--- src/rtl/bet_bank_ctrl.sv ---
//------------------------------------------------------------------------------
// Module      : bet_bank_ctrl
// Description : Betting and bankroll controller for the FPGA blackjack game.
//               Synchronises and edge-detects the raw bet buttons, accumulates
//               a saturating bet, locks it for a round, and settles the signed
//               bankroll from the game FSM's outcome report (3:2 blackjack).
// Revision    : 1.0 - initial release
//------------------------------------------------------------------------------
// Ports
//   clk              system clock
//   rst              asynchronous, active-low reset
//   inc_btn_i        raw level-high bet increment buttons (asynchronous)
//   clear_btn_i      raw button, zeroes the bet while betting (asynchronous)
//   start_btn_i      raw button, locks the bet and starts a round (asynchronous)
//   outcome_valid_i  one-cycle outcome pulse from the game FSM
//   outcome_i        00 loss, 01 tie, 10 win, 11 blackjack win
//   bet_o            current bet
//   bank_o           signed bankroll (two's complement)
//   round_active_o   high while a round is locked or settling
//   settle_valid_o   one-cycle pulse after the bank has been credited
//   broke_o          registered flag, bank <= 0
//------------------------------------------------------------------------------

`default_nettype none

module bet_bank_ctrl #(
    parameter int                   NUM_INC    = 4,
    parameter logic [NUM_INC*8-1:0] INC_VALS   = {8'd25, 8'd10, 8'd5, 8'd1},
    parameter int                   BET_W      = 8,
    parameter int                   BET_MAX    = 99,
    parameter int                   BANK_W     = 12,
    parameter int                   START_BANK = 200
) (
    input  logic               clk,
    input  logic               rst,
    input  logic [NUM_INC-1:0] inc_btn_i,
    input  logic               clear_btn_i,
    input  logic               start_btn_i,
    input  logic               outcome_valid_i,
    input  logic [1:0]         outcome_i,
    output logic [BET_W-1:0]   bet_o,
    output logic [BANK_W-1:0]  bank_o,
    output logic               round_active_o,
    output logic               settle_valid_o,
    output logic               broke_o
);

    // All buttons share one synchroniser/edge-detector vector:
    // bit NUM_INC+1 = start, bit NUM_INC = clear, lower bits = increments.
    localparam int NBTN  = NUM_INC + 2;
    localparam int SUM_W = BET_W + 4;
    localparam int PAY_W = BET_W + 2;
    // Wide enough for the sign-extended bank and the largest payout so the
    // saturation test sees the true result.
    localparam int ACC_W = ((BANK_W > BET_W + 3) ? BANK_W : BET_W + 3) + 1;

    localparam logic [SUM_W-1:0] C_BET_MAX = SUM_W'(BET_MAX);
    localparam logic signed [ACC_W-1:0] C_BANK_MAX =
        {{(ACC_W-BANK_W+1){1'b0}}, {(BANK_W-1){1'b1}}};
    localparam logic signed [ACC_W-1:0] C_BANK_MIN =
        {{(ACC_W-BANK_W+1){1'b1}}, {(BANK_W-1){1'b0}}};

    typedef enum logic [1:0] {
        ST_BETTING = 2'd0,
        ST_LOCKED  = 2'd1,
        ST_SETTLE  = 2'd2
    } state_t;

    state_t             state_q, state_d;
    logic [BET_W-1:0]   bet_q, bet_d;
    logic [BANK_W-1:0]  bank_q, bank_d;
    logic [PAY_W-1:0]   payout_q, payout_d;
    logic               settle_q, settle_d;
    logic               broke_q, broke_d;

    logic [NBTN-1:0]    sync1_q, sync2_q, prev_q;

    logic [NBTN-1:0]          w_btn_raw;
    logic [NBTN-1:0]          w_edge;
    logic [NUM_INC-1:0]       w_inc_edge;
    logic                     w_clear_edge;
    logic                     w_start_edge;
    logic [SUM_W-1:0]         w_inc_sum;
    logic [SUM_W-1:0]         w_bet_sum;
    logic [BET_W-1:0]         w_bet_inc;
    logic signed [ACC_W-1:0]  w_bank_ext;
    logic signed [ACC_W-1:0]  w_bet_ext;
    logic signed [ACC_W-1:0]  w_pay_ext;
    logic [BANK_W-1:0]        w_bank_debit;
    logic [BANK_W-1:0]        w_bank_credit;

    function automatic logic [BANK_W-1:0] sat_bank(input logic signed [ACC_W-1:0] v);
        logic [BANK_W-1:0] r;
        if (v > C_BANK_MAX) begin
            r = C_BANK_MAX[BANK_W-1:0];
        end else if (v < C_BANK_MIN) begin
            r = C_BANK_MIN[BANK_W-1:0];
        end else begin
            r = v[BANK_W-1:0];
        end
        return r;
    endfunction

    //--------------------------------------------------------------------------
    // Button synchronisers and rising-edge detectors
    //--------------------------------------------------------------------------
    assign w_btn_raw    = {start_btn_i, clear_btn_i, inc_btn_i};
    assign w_edge       = sync2_q & ~prev_q;
    assign w_inc_edge   = w_edge[NUM_INC-1:0];
    assign w_clear_edge = w_edge[NUM_INC];
    assign w_start_edge = w_edge[NUM_INC+1];

    always_ff @(posedge clk or negedge rst) begin
        if (!rst) begin
            sync1_q <= '0;
            sync2_q <= '0;
            prev_q  <= '0;
        end else begin
            sync1_q <= w_btn_raw;
            sync2_q <= sync1_q;
            prev_q  <= sync2_q;
        end
    end

    //--------------------------------------------------------------------------
    // Bet accumulation (sum of all denominations pressed this cycle)
    //--------------------------------------------------------------------------
    always_comb begin
        w_inc_sum = '0;
        for (int i = 0; i < NUM_INC; i++) begin
            if (w_inc_edge[i]) begin
                w_inc_sum = w_inc_sum + SUM_W'(INC_VALS[8*i +: 8]);
            end
        end
    end

    assign w_bet_sum = {4'b0000, bet_q} + w_inc_sum;
    assign w_bet_inc = (w_bet_sum > C_BET_MAX) ? C_BET_MAX[BET_W-1:0]
                                               : w_bet_sum[BET_W-1:0];

    //--------------------------------------------------------------------------
    // Bank arithmetic: debit at lock, credit at settle, both saturating
    //--------------------------------------------------------------------------
    assign w_bank_ext    = {{(ACC_W-BANK_W){bank_q[BANK_W-1]}}, bank_q};
    assign w_bet_ext     = {{(ACC_W-BET_W){1'b0}}, bet_q};
    assign w_pay_ext     = {{(ACC_W-PAY_W){1'b0}}, payout_q};
    assign w_bank_debit  = sat_bank(w_bank_ext - w_bet_ext);
    assign w_bank_credit = sat_bank(w_bank_ext + w_pay_ext);

    //--------------------------------------------------------------------------
    // Round FSM: next state and datapath updates
    //--------------------------------------------------------------------------
    always_comb begin
        state_d  = state_q;
        bet_d    = bet_q;
        bank_d   = bank_q;
        payout_d = payout_q;
        settle_d = 1'b0;
        broke_d  = bank_q[BANK_W-1] | (bank_q == '0);

        case (state_q)
            ST_BETTING: begin
                // Start wins over clear and increments; the lock keeps the
                // pre-cycle bet. A start with no bet falls through.
                if (w_start_edge && (bet_q != '0)) begin
                    bank_d  = w_bank_debit;
                    state_d = ST_LOCKED;
                end else if (w_clear_edge) begin
                    bet_d = '0;
                end else if (|w_inc_edge) begin
                    bet_d = w_bet_inc;
                end
            end

            ST_LOCKED: begin
                if (outcome_valid_i) begin
                    case (outcome_i)
                        2'b00:   payout_d = '0;
                        2'b01:   payout_d = {2'b00, bet_q};
                        2'b10:   payout_d = {1'b0, bet_q, 1'b0};
                        default: payout_d = {1'b0, bet_q, 1'b0}
                                          + {3'b000, bet_q[BET_W-1:1]};
                    endcase
                    state_d = ST_SETTLE;
                end
            end

            ST_SETTLE: begin
                bank_d   = w_bank_credit;
                bet_d    = '0;
                settle_d = 1'b1;
                state_d  = ST_BETTING;
            end

            default: begin
                state_d = ST_BETTING;
            end
        endcase
    end

    always_ff @(posedge clk or negedge rst) begin
        if (!rst) begin
            state_q  <= ST_BETTING;
            bet_q    <= '0;
            bank_q   <= BANK_W'(START_BANK);
            payout_q <= '0;
            settle_q <= 1'b0;
            broke_q  <= 1'b0;
        end else begin
            state_q  <= state_d;
            bet_q    <= bet_d;
            bank_q   <= bank_d;
            payout_q <= payout_d;
            settle_q <= settle_d;
            broke_q  <= broke_d;
        end
    end

    assign bet_o          = bet_q;
    assign bank_o         = bank_q;
    assign round_active_o = (state_q == ST_LOCKED) || (state_q == ST_SETTLE);
    assign settle_valid_o = settle_q;
    assign broke_o        = broke_q;

endmodule

`default_nettype wire

--- config.mk ---
export PLATFORM = asap7
export DESIGN_NAME = bet_bank_ctrl
export DESIGN_NICKNAME = d
export VERILOG_FILES = /design/src/rtl/bet_bank_ctrl.sv
export SDC_FILE = /design/constraint.sdc
export NUM_CORES = 1
export LEC_CHECK = 0
export BUFFER_PORTS_ARGS = -buffer_cell BUFx4_ASAP7_75t_R
export CAP_MARGIN = 20
export CORE_AREA = 1 1 11.2 11.4
export CORNER = TC
export CTS_CLUSTER_DIAMETER = 20
export DETAILED_ROUTE_END_ITERATION = 16
export DIE_AREA = 0 0 12.2 12.4
export GPL_TIMING_DRIVEN = 0
export PLACE_DENSITY = 0.75
export SYNTH_ARGS = -nofsm -noshare
export SYNTH_HDL_FRONTEND = slang
export SYNTH_SLANG_ARGS = --single-unit
--- constraint.sdc ---
# times in ps, capacitances in fF
create_clock -name clk -period 645 [get_ports clk]
set_input_delay 64.5 -clock clk [delete_from_list [all_inputs] [get_ports clk]]
set_output_delay 64.5 -clock clk [all_outputs]
set_load 5 [all_outputs]
==> impl_metrics.py, run 1 <==
metrics = {
    "sta": {
        "finalSetupViolations": 0,
        "drv_slew": 0,
        "slew_headroom_pct": 61.4,
        "max_freq_ghz": 1.92,
        "period_needed_ps": 520,
        "worstMarginPinSlew_ps": 123,
        "fin_tns_setup_ps": 0,
        "finalWorstSetupSlack_ps": 125,
        "rsz0062_at_grt": "no",
        "holdWs_ps": 15.3,
        "final.setup_skew_ps": 7.20,
        "hold_violations": 0,
        "min_period_over_period_pct": 80.6,
    },
    "global_routing": {
        "track_usage_pct": 9.04,
        "grt_util_m4_pct": 1.89,
        "grt-ovfl-total": 0,
        "grt_pass1_vias": 3739,
        "m3_usage_pct": 20.6,
        "grt_start_max_net_pins": 51,
        "m2_usage_pct": 19.2,
        "gr-max-usage-layer": "M3",
        "grt_pass1_wl_mm": 1.78,
    },
    "synthesis": {
        "ys_seq_area_share_pct": 33.9,
        "ys_types": 48,
        "yosysWarnings": 1,
        "syn-instance-count": 412,
        "syn_area_per_cell_um2": 0.136,
        "syn-cell-area_um2": 55.9,
        "ys_ff_latch": 50,
    },
    "final_layout": {
        "syn_to_final_growth_pct": 15.5,
        "final_area_um2": 64.5,
        "diodes": 0,
        "nets": 525,
        "ff_latch_area_um2": 19.0,
        "nFillCells": 571,
        "drive_gt1_share_pct": 40.1,
        "multi_input_area_um2": 32.3,
    },
    "floorplanning": {
        "die_h_um": 12.4,
        "core-area_um2": 104,
        "rows": 38,
        "dieArea_um2": 151,
        "start_util_pct": 53.6,
        "io_pins": 34,
        "die_w_um": 12.2,
    },
    "route": {
        "finalWirelength_mm": 1.09,
        "drc": 0,
        "drt_iter0_markers": 139,
        "firstDrtPassIters": 4,
        "ant_nets": 0,
        "vias": 4086,
        "via_per_inst": 7.02,
        "post_drt_wl_per_cell_um": 1.87,
    },
    "critical_path": {
        "crit_path_cell_trace": "BUFx3 > INVx1 > FAx1 > INVx1 > FAx1 > FAx1 > INVx1 > MAJx2 > MAJx2 > MAJx2 > OA21x2 > AND2x2 > AO21x1 > AO32x1 > AO21x1",
        "cp-start-kind": "flip-flop",
        "worst-path-buf-inv": 4,
        "crit_type": "reg -> reg",
        "rr_worst_depth": 15,
        "slowest_delay_ps": 91,
        "worst-path-stages": 15,
        "cp_max_fo": 8,
        "crit_family": "adder cells",
        "critical_path.slowest_cell": "DFFASRHQNx1",
        "cp_data_required_time_ps": 708,
        "end_kind": "flip-flop",
        "critPathArrivalTime_ps": 583,
    },
    "clock_network": {
        "path_clk_slew_ps": 54,
        "cts_made_buffers": 5,
        "clock-sinks": 50,
        "clockBufferDepth": 2,
        "cts-root-buf": "BUFx2",
        "cts_tree": "done",
        "insertion_delay_ps": 63,
        "cts_setup_buffers": 0,
        "cts.htree.levels": 2,
    },
    "power_and_ir_drop": {
        "max-vdd-ir-drop_mv": 3.96,
        "pwr_density_cell_nw_per_um2": 9730,
        "static-leakage-power_nw": 46.7,
    },
    "placement": {
        "preCtsSetupSlack_ps": 130,
        "portBuffers": 31,
        "dpl_cell_area_um2": 63.4,
        "place.gp.congestion": 0.566,
        "hpwl_um": 841,
    },
    "min_path": {
        "min_path_type": "in -> async",
    },
    "outcome": {
        "outcome": "finished, final reports clean",
    },
    "flow_run": {
        "maxCapViolCount": 0,
    },
}
power by group:
group	switching, mW	total [mW]	internal, mW
Sequential	0.0368	0.153	0.116
Combinational	0.209	0.429	0.220
Clock	0.0344	0.0461	0.0117
path summary, 6_finish.rpt:
check,startpoint,end,slack (ps)
max,bet_o[1]$_DFFE_PN0P_,bank_o[7]$_DFFE_PN1P_,125
min,rst,bank_o[8]$_DFFE_PN0P_,15
max reg2reg,bet_o[1]$_DFFE_PN0P_,bank_o[7]$_DFFE_PN1P_,125
min reg2reg,sync1_q[0]$_DFF_PN0_,sync2_q[0]$_DFF_PN0_,44
max in group asynchronous,rst,bank_o[6]$_DFFE_PN1P_,562
min in group clk,clear_btn_i,sync1_q[4]$_DFF_PN0_,18
cell usage in the layout (no fill, tap or decap), drive strengths merged:
cell / n
BUF: 65
INV: 59
DFFASRHQN: 50
TIEHI: 50
AO21: 34
OA21: 22
XNOR2: 20
AND3: 19
NAND2: 18
AND2: 16
OR3: 15
MAJ: 14
OA211: 14
NOR2: 14
OR2: 14
AO221: 10
OAI21: 9
FA: 9
AOI21: 8
XOR2: 7
AND4: 6
OR4: 5
OA31: 4
OA22: 4
OAI22: 3
OR5: 3
AOI22: 2
NOR3: 2
AO22: 2
AO32: 2
AND5: 1
OA222: 1
AO211: 1
AOI221: 1
OA33: 1
TIELO: 1
logic make-up after synthesis:
logic type	share of synthesized area (%)
other cells	0.157
flops	33.9
fa+ha+maj	6.58
compound gates	24.7
buf+inv	8.14
simple gates	18.7
xor+xnor	7.75
per-stage QoR:
stage / total power, mW / instances / util, %
3_5_place_dp: 0.583 / 568 / 60.8
4_1_cts: 0.629 / 582 / 62.0
2_1_floorplan: 0.514 / 461 / -
3_3_place_gp: 0.579 / 568 / 60.8
5_1_grt: 0.652 / 582 / 62.0
6_report: 0.628 / 582 / 62.0
per-layer routing:
metal	wire length, um	vias up
M2	366	2281
M7	0	-
M6	0	0
M5	26	0
M3	595	244
M1	-	1537
M4	99	24
Yosys cell counts, drive strengths merged:
| cell | n | share of area, % |
|---|---|---|
| AND3 | 19 | 3.0 |
| OR4 | 5 | 0.94 |
| TIELO | 1 | 0.078 |
| OR3 | 15 | 2.3 |
| FA | 9 | 3.3 |
| OA31 | 4 | 1.6 |
| XNOR2 | 20 | 5.7 |
| AO22 | 2 | 0.47 |
| AO221 | 10 | 2.6 |
| NOR3 | 2 | 0.57 |
| AND2 | 16 | 2.6 |
| MAJ | 14 | 3.3 |
| TIEHI | 1 | 0.078 |
| AND5 | 1 | 0.21 |
| AO32 | 2 | 0.42 |
| OA222 | 1 | 0.31 |
| AO21 | 34 | 5.5 |
| AO211 | 1 | 0.42 |
| XOR2 | 7 | 2.0 |
| DFFASRHQN | 50 | 34 |
| OR2 | 14 | 2.2 |
| OAI22 | 3 | 0.78 |
| AOI21 | 8 | 1.7 |
| OA22 | 4 | 1.0 |
| AOI221 | 1 | 0.37 |
| NOR2 | 14 | 2.2 |
| AOI22 | 2 | 0.52 |
| OAI21 | 9 | 1.9 |
| OA211 | 14 | 2.9 |
| AND4 | 6 | 1.1 |
| NAND2 | 18 | 2.8 |
| OR5 | 3 | 0.65 |
| OA21 | 22 | 4.0 |
| OA33 | 1 | 0.26 |
| INV | 56 | 4.6 |
| BUF | 23 | 3.5 |
state kept, by name, indices dropped and copies added, names as in the netlist:
name            cells
bank_o             12
bet_o               7
broke_o             1
payout_q            9
prev_q              6
settle_valid_o      1
state_q             2
sync1_q             6
sync2_q             6
area by class of cell:
| cell class | instances | share of cell area, % |
|---|---|---|
| Buffer | 23 | 3.05 |
| Tie cell | 51 | 3.46 |
| Timing Repair Buffer | 37 | 5.58 |
| Tap cell | 76 | 3.43 |
| Inverter | 56 | 4.00 |
| Multi-Input combinational cell | 281 | 50.0 |
| Clock inverter | 3 | 0.542 |
| Clock buffer | 5 | 0.565 |
| Sequential cell | 50 | 29.4 |
repair_timing:
item | 4_1_cts | 5_1_grt
endpoints found under the hold margin | 6 | 0
endpoints found under the setup margin | 0 | 0
resized for setup | 0 | 0
hold buffers | 6 | 0
Note: power is estimated with default switching activity, not from simulation.
==> run 2: changes to the inputs <==
--- a/config.mk
+++ b/config.mk
@@ -13,7 +13,7 @@
 export DETAILED_ROUTE_END_ITERATION = 16
 export DIE_AREA = 0 0 12.2 12.4
 export GPL_TIMING_DRIVEN = 0
-export PLACE_DENSITY = 0.75
+export PLACE_DENSITY = 0.78
 export SYNTH_ARGS = -nofsm -noshare
 export SYNTH_HDL_FRONTEND = slang
 export SYNTH_SLANG_ARGS = --single-unit
==> constraint.sdc (replaced) <==
# times in ps, capacitances in fF
create_clock -name clk -period 420 [get_ports clk]
set_input_delay 42 -clock clk [delete_from_list [all_inputs] [get_ports clk]]
set_output_delay 42 -clock clk [all_outputs]
set_load 5 [all_outputs]
==> run 2 against run 1 <==
- the run now ends with negative setup slack unresolved
- sequential cell count is the same
- sequential share of layout area fell by 1.6 points
- largest power group unchanged
- die area did not move
- clock skew increased by 0.28 ps
- maximum frequency grew 10%
- register-to-register slack got worse by 180 ps
- combinational power is 67% higher
==> impl_metrics.py, run 2 (same netlist as run 1, synthesis figures left out) <==
metrics = {
    "clock_network": {
        "cts-root-buf": "BUFx2",
        "cts_made_buffers": 5,
        "clock-sinks": 50,
        "cts_tree": "done",
        "insertion_delay_ps": 63,
        "cts.htree.levels": 2,
        "clockBufferDepth": 2,
        "path_clk_slew_ps": 54,
    },
    "critical_path": {
        "cp-start-kind": "flip-flop",
        "ff2ff_setup_slack_ps": -52,
        "end_kind": "flip-flop",
        "crit_path_cell_trace": "BUFx6f > INVx5 > AND2x4 > FAx1 > INVx1 > FAx1 > FAx1 > INVx1 > MAJx2 > MAJx2 > MAJx2 > OA21x2 > AO21x1 > AND3x1 > AO21x1 > AO221x1",
        "r2r_start": "bet_o[0]$_DFFE_PN0P_",
        "critical_path.slowest_cell": "DFFASRHQNx1",
        "crit_family": "adder cells",
        "slowest_delay_ps": 74,
        "critPathLaunch": "bet_o[0]$_DFFE_PN0P_",
        "cp_max_fo": 3,
        "crit_type": "reg -> reg",
        "critPathArrivalTime_ps": 533,
        "cp_data_required_time_ps": 481,
        "worst-path-buf-inv": 4,
    },
    "global_routing": {
        "grt_pass1_vias": 3920,
        "grt-ovfl-total": 0,
        "grt_pass1_wl_mm": 1.84,
        "grt_start_max_net_pins": 51,
        "track_usage_pct": 9.32,
    },
    "route": {
        "ant_nets": 0,
        "drc": 0,
        "via_per_inst": 6.90,
        "drt_iter0_markers": 98,
        "finalWirelength_mm": 1.13,
        "firstDrtPassIters": 4,
        "post_drt_wl_per_cell_um": 1.84,
        "vias": 4237,
    },
    "sta": {
        "rsz0062_at_grt": "yes",
        "period_needed_ps": 472,
        "slew_headroom_pct": 59.1,
        "min_period_over_period_pct": 112,
        "hold_violations": 0,
        "drv_slew": 0,
        "max_freq_ghz": 2.12,
        "worstMarginPinSlew_ps": 131,
        "finalSetupViolations": 18,
        "final.setup_skew_ps": 7.48,
        "finalWorstSetupSlack_ps": -52.0,
    },
    "floorplanning": {
        "die_w_um": 12.2,
        "die_h_um": 12.4,
        "start_util_pct": 53.6,
        "io_pins": 34,
        "dieArea_um2": 151,
        "rows": 38,
        "core-area_um2": 104,
    },
    "flow_run": {
        "maxCapViolCount": 0,
    },
    "placement": {
        "hpwl_um": 840,
        "dpl_cell_area_um2": 63.7,
        "place.gp.congestion": 0.566,
        "portBuffers": 31,
    },
    "final_layout": {
        "nets": 557,
        "largest_reg_flops": 12,
        "final_area_um2": 68.4,
        "syn_to_final_growth_pct": 22.4,
        "drive_gt1_share_pct": 44.8,
        "diodes": 0,
        "final_cell_mix": "50 x DFFASRHQNx1, 50 x TIEHIx1, 45 x INVx1, 33 x BUFx2, 31 x BUFx4",
    },
    "outcome": {
        "outcome": "finished with violations",
        "failed_checks": "negative setup slack",
    },
    "min_path": {
        "min_path_type": "in -> async",
    },
    "power_and_ir_drop": {
        "max-vdd-ir-drop_mv": 6.45,
        "report.power.total_mw": 1.02,
        "static-leakage-power_nw": 52.4,
        "pwr_density_cell_nw_per_um2": 15000,
    },
}
==> run 2: metrics by stage <==
| stage | TNS [ps] | worst slack [ps] | utilization, % | hold slack [ps] | instances |
|---|---|---|---|---|---|
| after floorplan | -508 | -51.4 | - | 15.3 | 461 |
| after global placement | -781 | -68.6 | 61.2 | 46.8 | 568 |
| after detailed placement | -805 | -69.8 | 61.2 | 47.4 | 568 |
| after CTS | -701 | -58.4 | 64.5 | 5.03 | 603 |
| after global routing | -856 | -62.9 | 65.6 | 2.07 | 614 |
| final | -620 | -52.0 | 65.6 | 6.49 | 614 |
==> run 2: where the power goes <==
part           switching [mW]  leakage (nW)  internal, mW
logic                   0.338          43.1         0.379
clock network          0.0535         0.799        0.0182
registers              0.0557          8.50         0.178
total                   0.447          52.4         0.575
==> run 2: metal layers <==
metal | wire [um] | global-route usage (%) | vias to the layer above
M1 | - | - | 1599
M2 | 373 | 18.9 | 2349
M3 | 620 | 21.5 | 257
M4 | 106 | 2.39 | 32
M5 | 31 | 2.30 | 0
M6 | 0 | 0 | 0
M7 | 0 | 0 | -
==> run 2: worst paths after layout <==
kind                       cells after the start                     end
min reg2reg                                    1    sync2_q[0]$_DFF_PN0_
max reg2reg                                   16   bank_o[0]$_DFFE_PN0P_
max                                           16   bank_o[0]$_DFFE_PN0P_
min                                            2   bank_o[1]$_DFFE_PN0P_
max in group asynchronous                      2   bank_o[6]$_DFFE_PN1P_
min in group clk                               3  state_q[0]$_DFFE_PN0P_
==> run 2: worst register-to-register path: stages (launching register included) <==
cell and delay, ps:
DFFASRHQNx1 74, BUFx6f 26, INVx5 8, AND2x4 19, FAx1 15, INVx1 21
FAx1 27, FAx1 37, INVx1 18, MAJx2 30, MAJx2 28, MAJx2 32
OA21x2 33, AO21x1 29, AND3x1 21, AO21x1 22, AO221x1 30
==> run 2: layout make-up <==
type	count	area (um^2)
repair buffers	69	6.47
inverters	56	2.73
fillers	529	35.8
plain buffers	23	2.14
tie cells	51	2.23
flip-flops and latches	50	19.0
clock buffers	5	0.365
multi-input cells	281	32.7
well taps	76	2.22
clock inverters	3	0.569
==> run 2: repair_timing <==
| item | 4_1_cts | 5_1_grt |
|---|---|---|
| pin swaps | 24 | 18 |
| setup endpoints to repair | 20 | 21 |
| hold buffers | 13 | 0 |
| setup buffers | 14 | 11 |
| resized for setup | 8 | 5 |
| endpoints found under the hold margin | 42 | 0 |
==> run 3: changes to the inputs <==
--- a/config.mk
+++ b/config.mk
@@ -5,7 +5,7 @@
 export SDC_FILE = /design/constraint.sdc
 export NUM_CORES = 1
 export LEC_CHECK = 0
-export BUFFER_PORTS_ARGS = -buffer_cell BUFx4_ASAP7_75t_R
+export BUFFER_PORTS_ARGS = -buffer_cell BUFx2_ASAP7_75t_R
 export CAP_MARGIN = 20
 export CORE_AREA = 1 1 11.2 11.4
 export CORNER = TC
==> run 3 against run 2 <==
- the flow still finishes with violations (negative setup slack)
- maximum frequency up 0.15%
- hold slack better by 9.2 ps
- final area down 0.81%
- sequential power about the same
- die area unchanged
- largest power group unchanged
==> impl_metrics.py, run 3 (same netlist as run 1, synthesis figures left out) <==
metrics = {
    "outcome": {
        "outcome": "finished with violations",
        "failed_checks": "negative setup slack",
    },
    "sta": {
        "holdWs_ps": 15.7,
        "finalWorstSetupSlack_ps": -51.3,
        "max_freq_ghz": 2.12,
        "min_period_over_period_pct": 112,
        "rsz0062_at_grt": "yes",
        "worstMarginPinSlew_ps": 234,
        "drv_slew": 0,
        "finalSetupViolations": 18,
        "hold_violations": 0,
        "final.setup_skew_ps": 8.63,
        "slew_headroom_pct": 26.8,
        "period_needed_ps": 471,
        "fin_tns_setup_ps": -644,
    },
    "placement": {
        "numPlacedInstances": 568,
        "preCtsSetupSlack_ps": -69.1,
        "dpl_cell_area_um2": 62.8,
        "hpwl_um": 845,
        "portBuffers": 31,
        "place.gp.congestion": 0.560,
    },
    "critical_path": {
        "end_kind": "flip-flop",
        "cp-start-kind": "flip-flop",
        "r2r_end": "bank_o[0]$_DFFE_PN0P_",
        "critical_path.slowest_cell": "DFFASRHQNx1",
        "slowest_delay_ps": 75,
        "worst-path-buf-inv": 4,
        "cp_data_required_time_ps": 480,
        "rr_worst_depth": 16,
        "critPathArrivalTime_ps": 531,
        "r2r_start": "bet_o[0]$_DFFE_PN0P_",
        "crit_family": "adder cells",
        "ff2ff_setup_slack_ps": -51,
        "crit_path_cell_trace": "BUFx6f > INVx5 > AND2x4 > FAx1 > INVx1 > FAx1 > FAx1 > INVx1 > MAJx2 > MAJx2 > MAJx2 > OA21x2 > AO21x1 > AND3x1 > AO21x1 > AO221x1",
        "crit_type": "reg -> reg",
        "cp_max_fo": 3,
    },
    "global_routing": {
        "grt_pass1_wl_mm": 1.85,
        "grt_start_max_net_pins": 51,
        "track_usage_pct": 9.34,
        "grt_pass1_vias": 4024,
        "grt-ovfl-total": 0,
    },
    "final_layout": {
        "final_cell_mix": "70 x BUFx2, 50 x DFFASRHQNx1, 50 x TIEHIx1, 45 x INVx1, 29 x AO21x1",
        "final_common_cell": "BUFx2",
        "ff_latch_area_um2": 19.0,
        "nFillCells": 529,
        "syn_to_final_growth_pct": 21.4,
        "final_cell_count_no_fill": 617,
        "final_area_um2": 67.8,
        "drive_gt1_share_pct": 45.1,
        "nets": 560,
        "multi_input_area_um2": 32.7,
        "diodes": 0,
        "largest_reg_flops": 12,
        "fin_util_pct": 65.1,
    },
    "power_and_ir_drop": {
        "report.power.total_mw": 1.00,
        "internal_power_uw": 556,
        "switching_share_pct": 44.5,
        "clock_power_share_pct": 7.0,
        "max-vdd-ir-drop_mv": 7.05,
        "pwr_density_cell_nw_per_um2": 14800,
        "seqPwrFrac_pct": 23.3,
        "static-leakage-power_nw": 50.3,
        "p_sw_uw": 446,
        "comb_power_share_pct": 69.7,
    },
    "route": {
        "ant_nets": 0,
        "finalWirelength_mm": 1.13,
        "drc": 0,
        "vias": 4282,
        "post_drt_wl_per_cell_um": 1.82,
        "firstDrtPassIters": 4,
        "drt_iter0_markers": 153,
        "via_per_inst": 6.94,
    },
    "floorplanning": {
        "rows": 38,
        "dieArea_um2": 151,
        "start_util_pct": 53.6,
        "io_pins": 34,
        "core-area_um2": 104,
        "die_w_um": 12.2,
        "die_h_um": 12.4,
    },
    "clock_network": {
        "path_clk_slew_ps": 54,
        "clock-sinks": 50,
        "insertion_delay_ps": 62,
        "cts_made_buffers": 5,
        "cts.htree.levels": 2,
        "cts_tree": "done",
        "clockBufferDepth": 2,
        "cts-root-buf": "BUFx2",
    },
    "min_path": {
        "min_path_type": "in -> async",
    },
    "flow_run": {
        "maxCapViolCount": 0,
    },
}
[run 3: layout make-up]
| class | count | share of cell area, % |
|---|---|---|
| Tie cell | 51 | 3.29 |
| Sequential cell | 50 | 28.0 |
| Clock inverter | 3 | 1.10 |
| Buffer | 23 | 3.16 |
| Timing Repair Buffer | 72 | 8.47 |
| Tap cell | 76 | 3.27 |
| Clock buffer | 5 | 0.538 |
| Multi-Input combinational cell | 281 | 48.2 |
| Inverter | 56 | 4.02 |
[run 3: metal layers]
metal / share of wire (%) / GRT usage, % / wire length, um
M7: 0 / 0 / 0
M6: 0 / 0 / 0
M5: 3.3 / 2.46 / 37
M4: 8.5 / 2.16 / 96
M3: 55 / 21.3 / 616
M2: 33 / 19.2 / 374
[run 3: power groups by stage]
stage,Sequential [mW],Clock (mW),Combinational [mW]
after floorplan,0.230,0,0.566
after global placement,0.238,0,0.639
after detailed placement,0.239,0,0.646
after CTS,0.233,0.0715,0.690
after global routing,0.238,0.0753,0.726
final,0.233,0.0703,0.698
[run 3: what timing repair did]
item / 4_1_cts / 5_1_grt
hold buffers: 12 / 7
cloned: 0 / 0
endpoints found under the setup margin: 20 / 20
gates resized for setup: 14 / 1
hold endpoints to repair: 6 / 7
pin swaps: 21 / 20
setup buffers: 19 / 3
[run 3: how the worst max path moves through the flow]
stage / start / end / slack (ps) / depth (start not counted)
6_report: bet_o[0]$_DFFE_PN0P_ / bank_o[0]$_DFFE_PN0P_ / -51 / 16
5_1_grt: bet_o[0]$_DFFE_PN0P_ / bank_o[0]$_DFFE_PN0P_ / -59 / 16
4_1_cts: bet_o[0]$_DFFE_PN0P_ / bank_o[0]$_DFFE_PN0P_ / -59 / 16
3_5_place_dp: bet_o[1]$_DFFE_PN0P_ / bank_o[7]$_DFFE_PN1P_ / -69 / 15
3_3_place_gp: bet_o[0]$_DFFE_PN0P_ / bank_o[7]$_DFFE_PN1P_ / -69 / 16
2_1_floorplan: bet_o[1]$_DFFE_PN0P_ / bank_o[7]$_DFFE_PN1P_ / -51 / 15
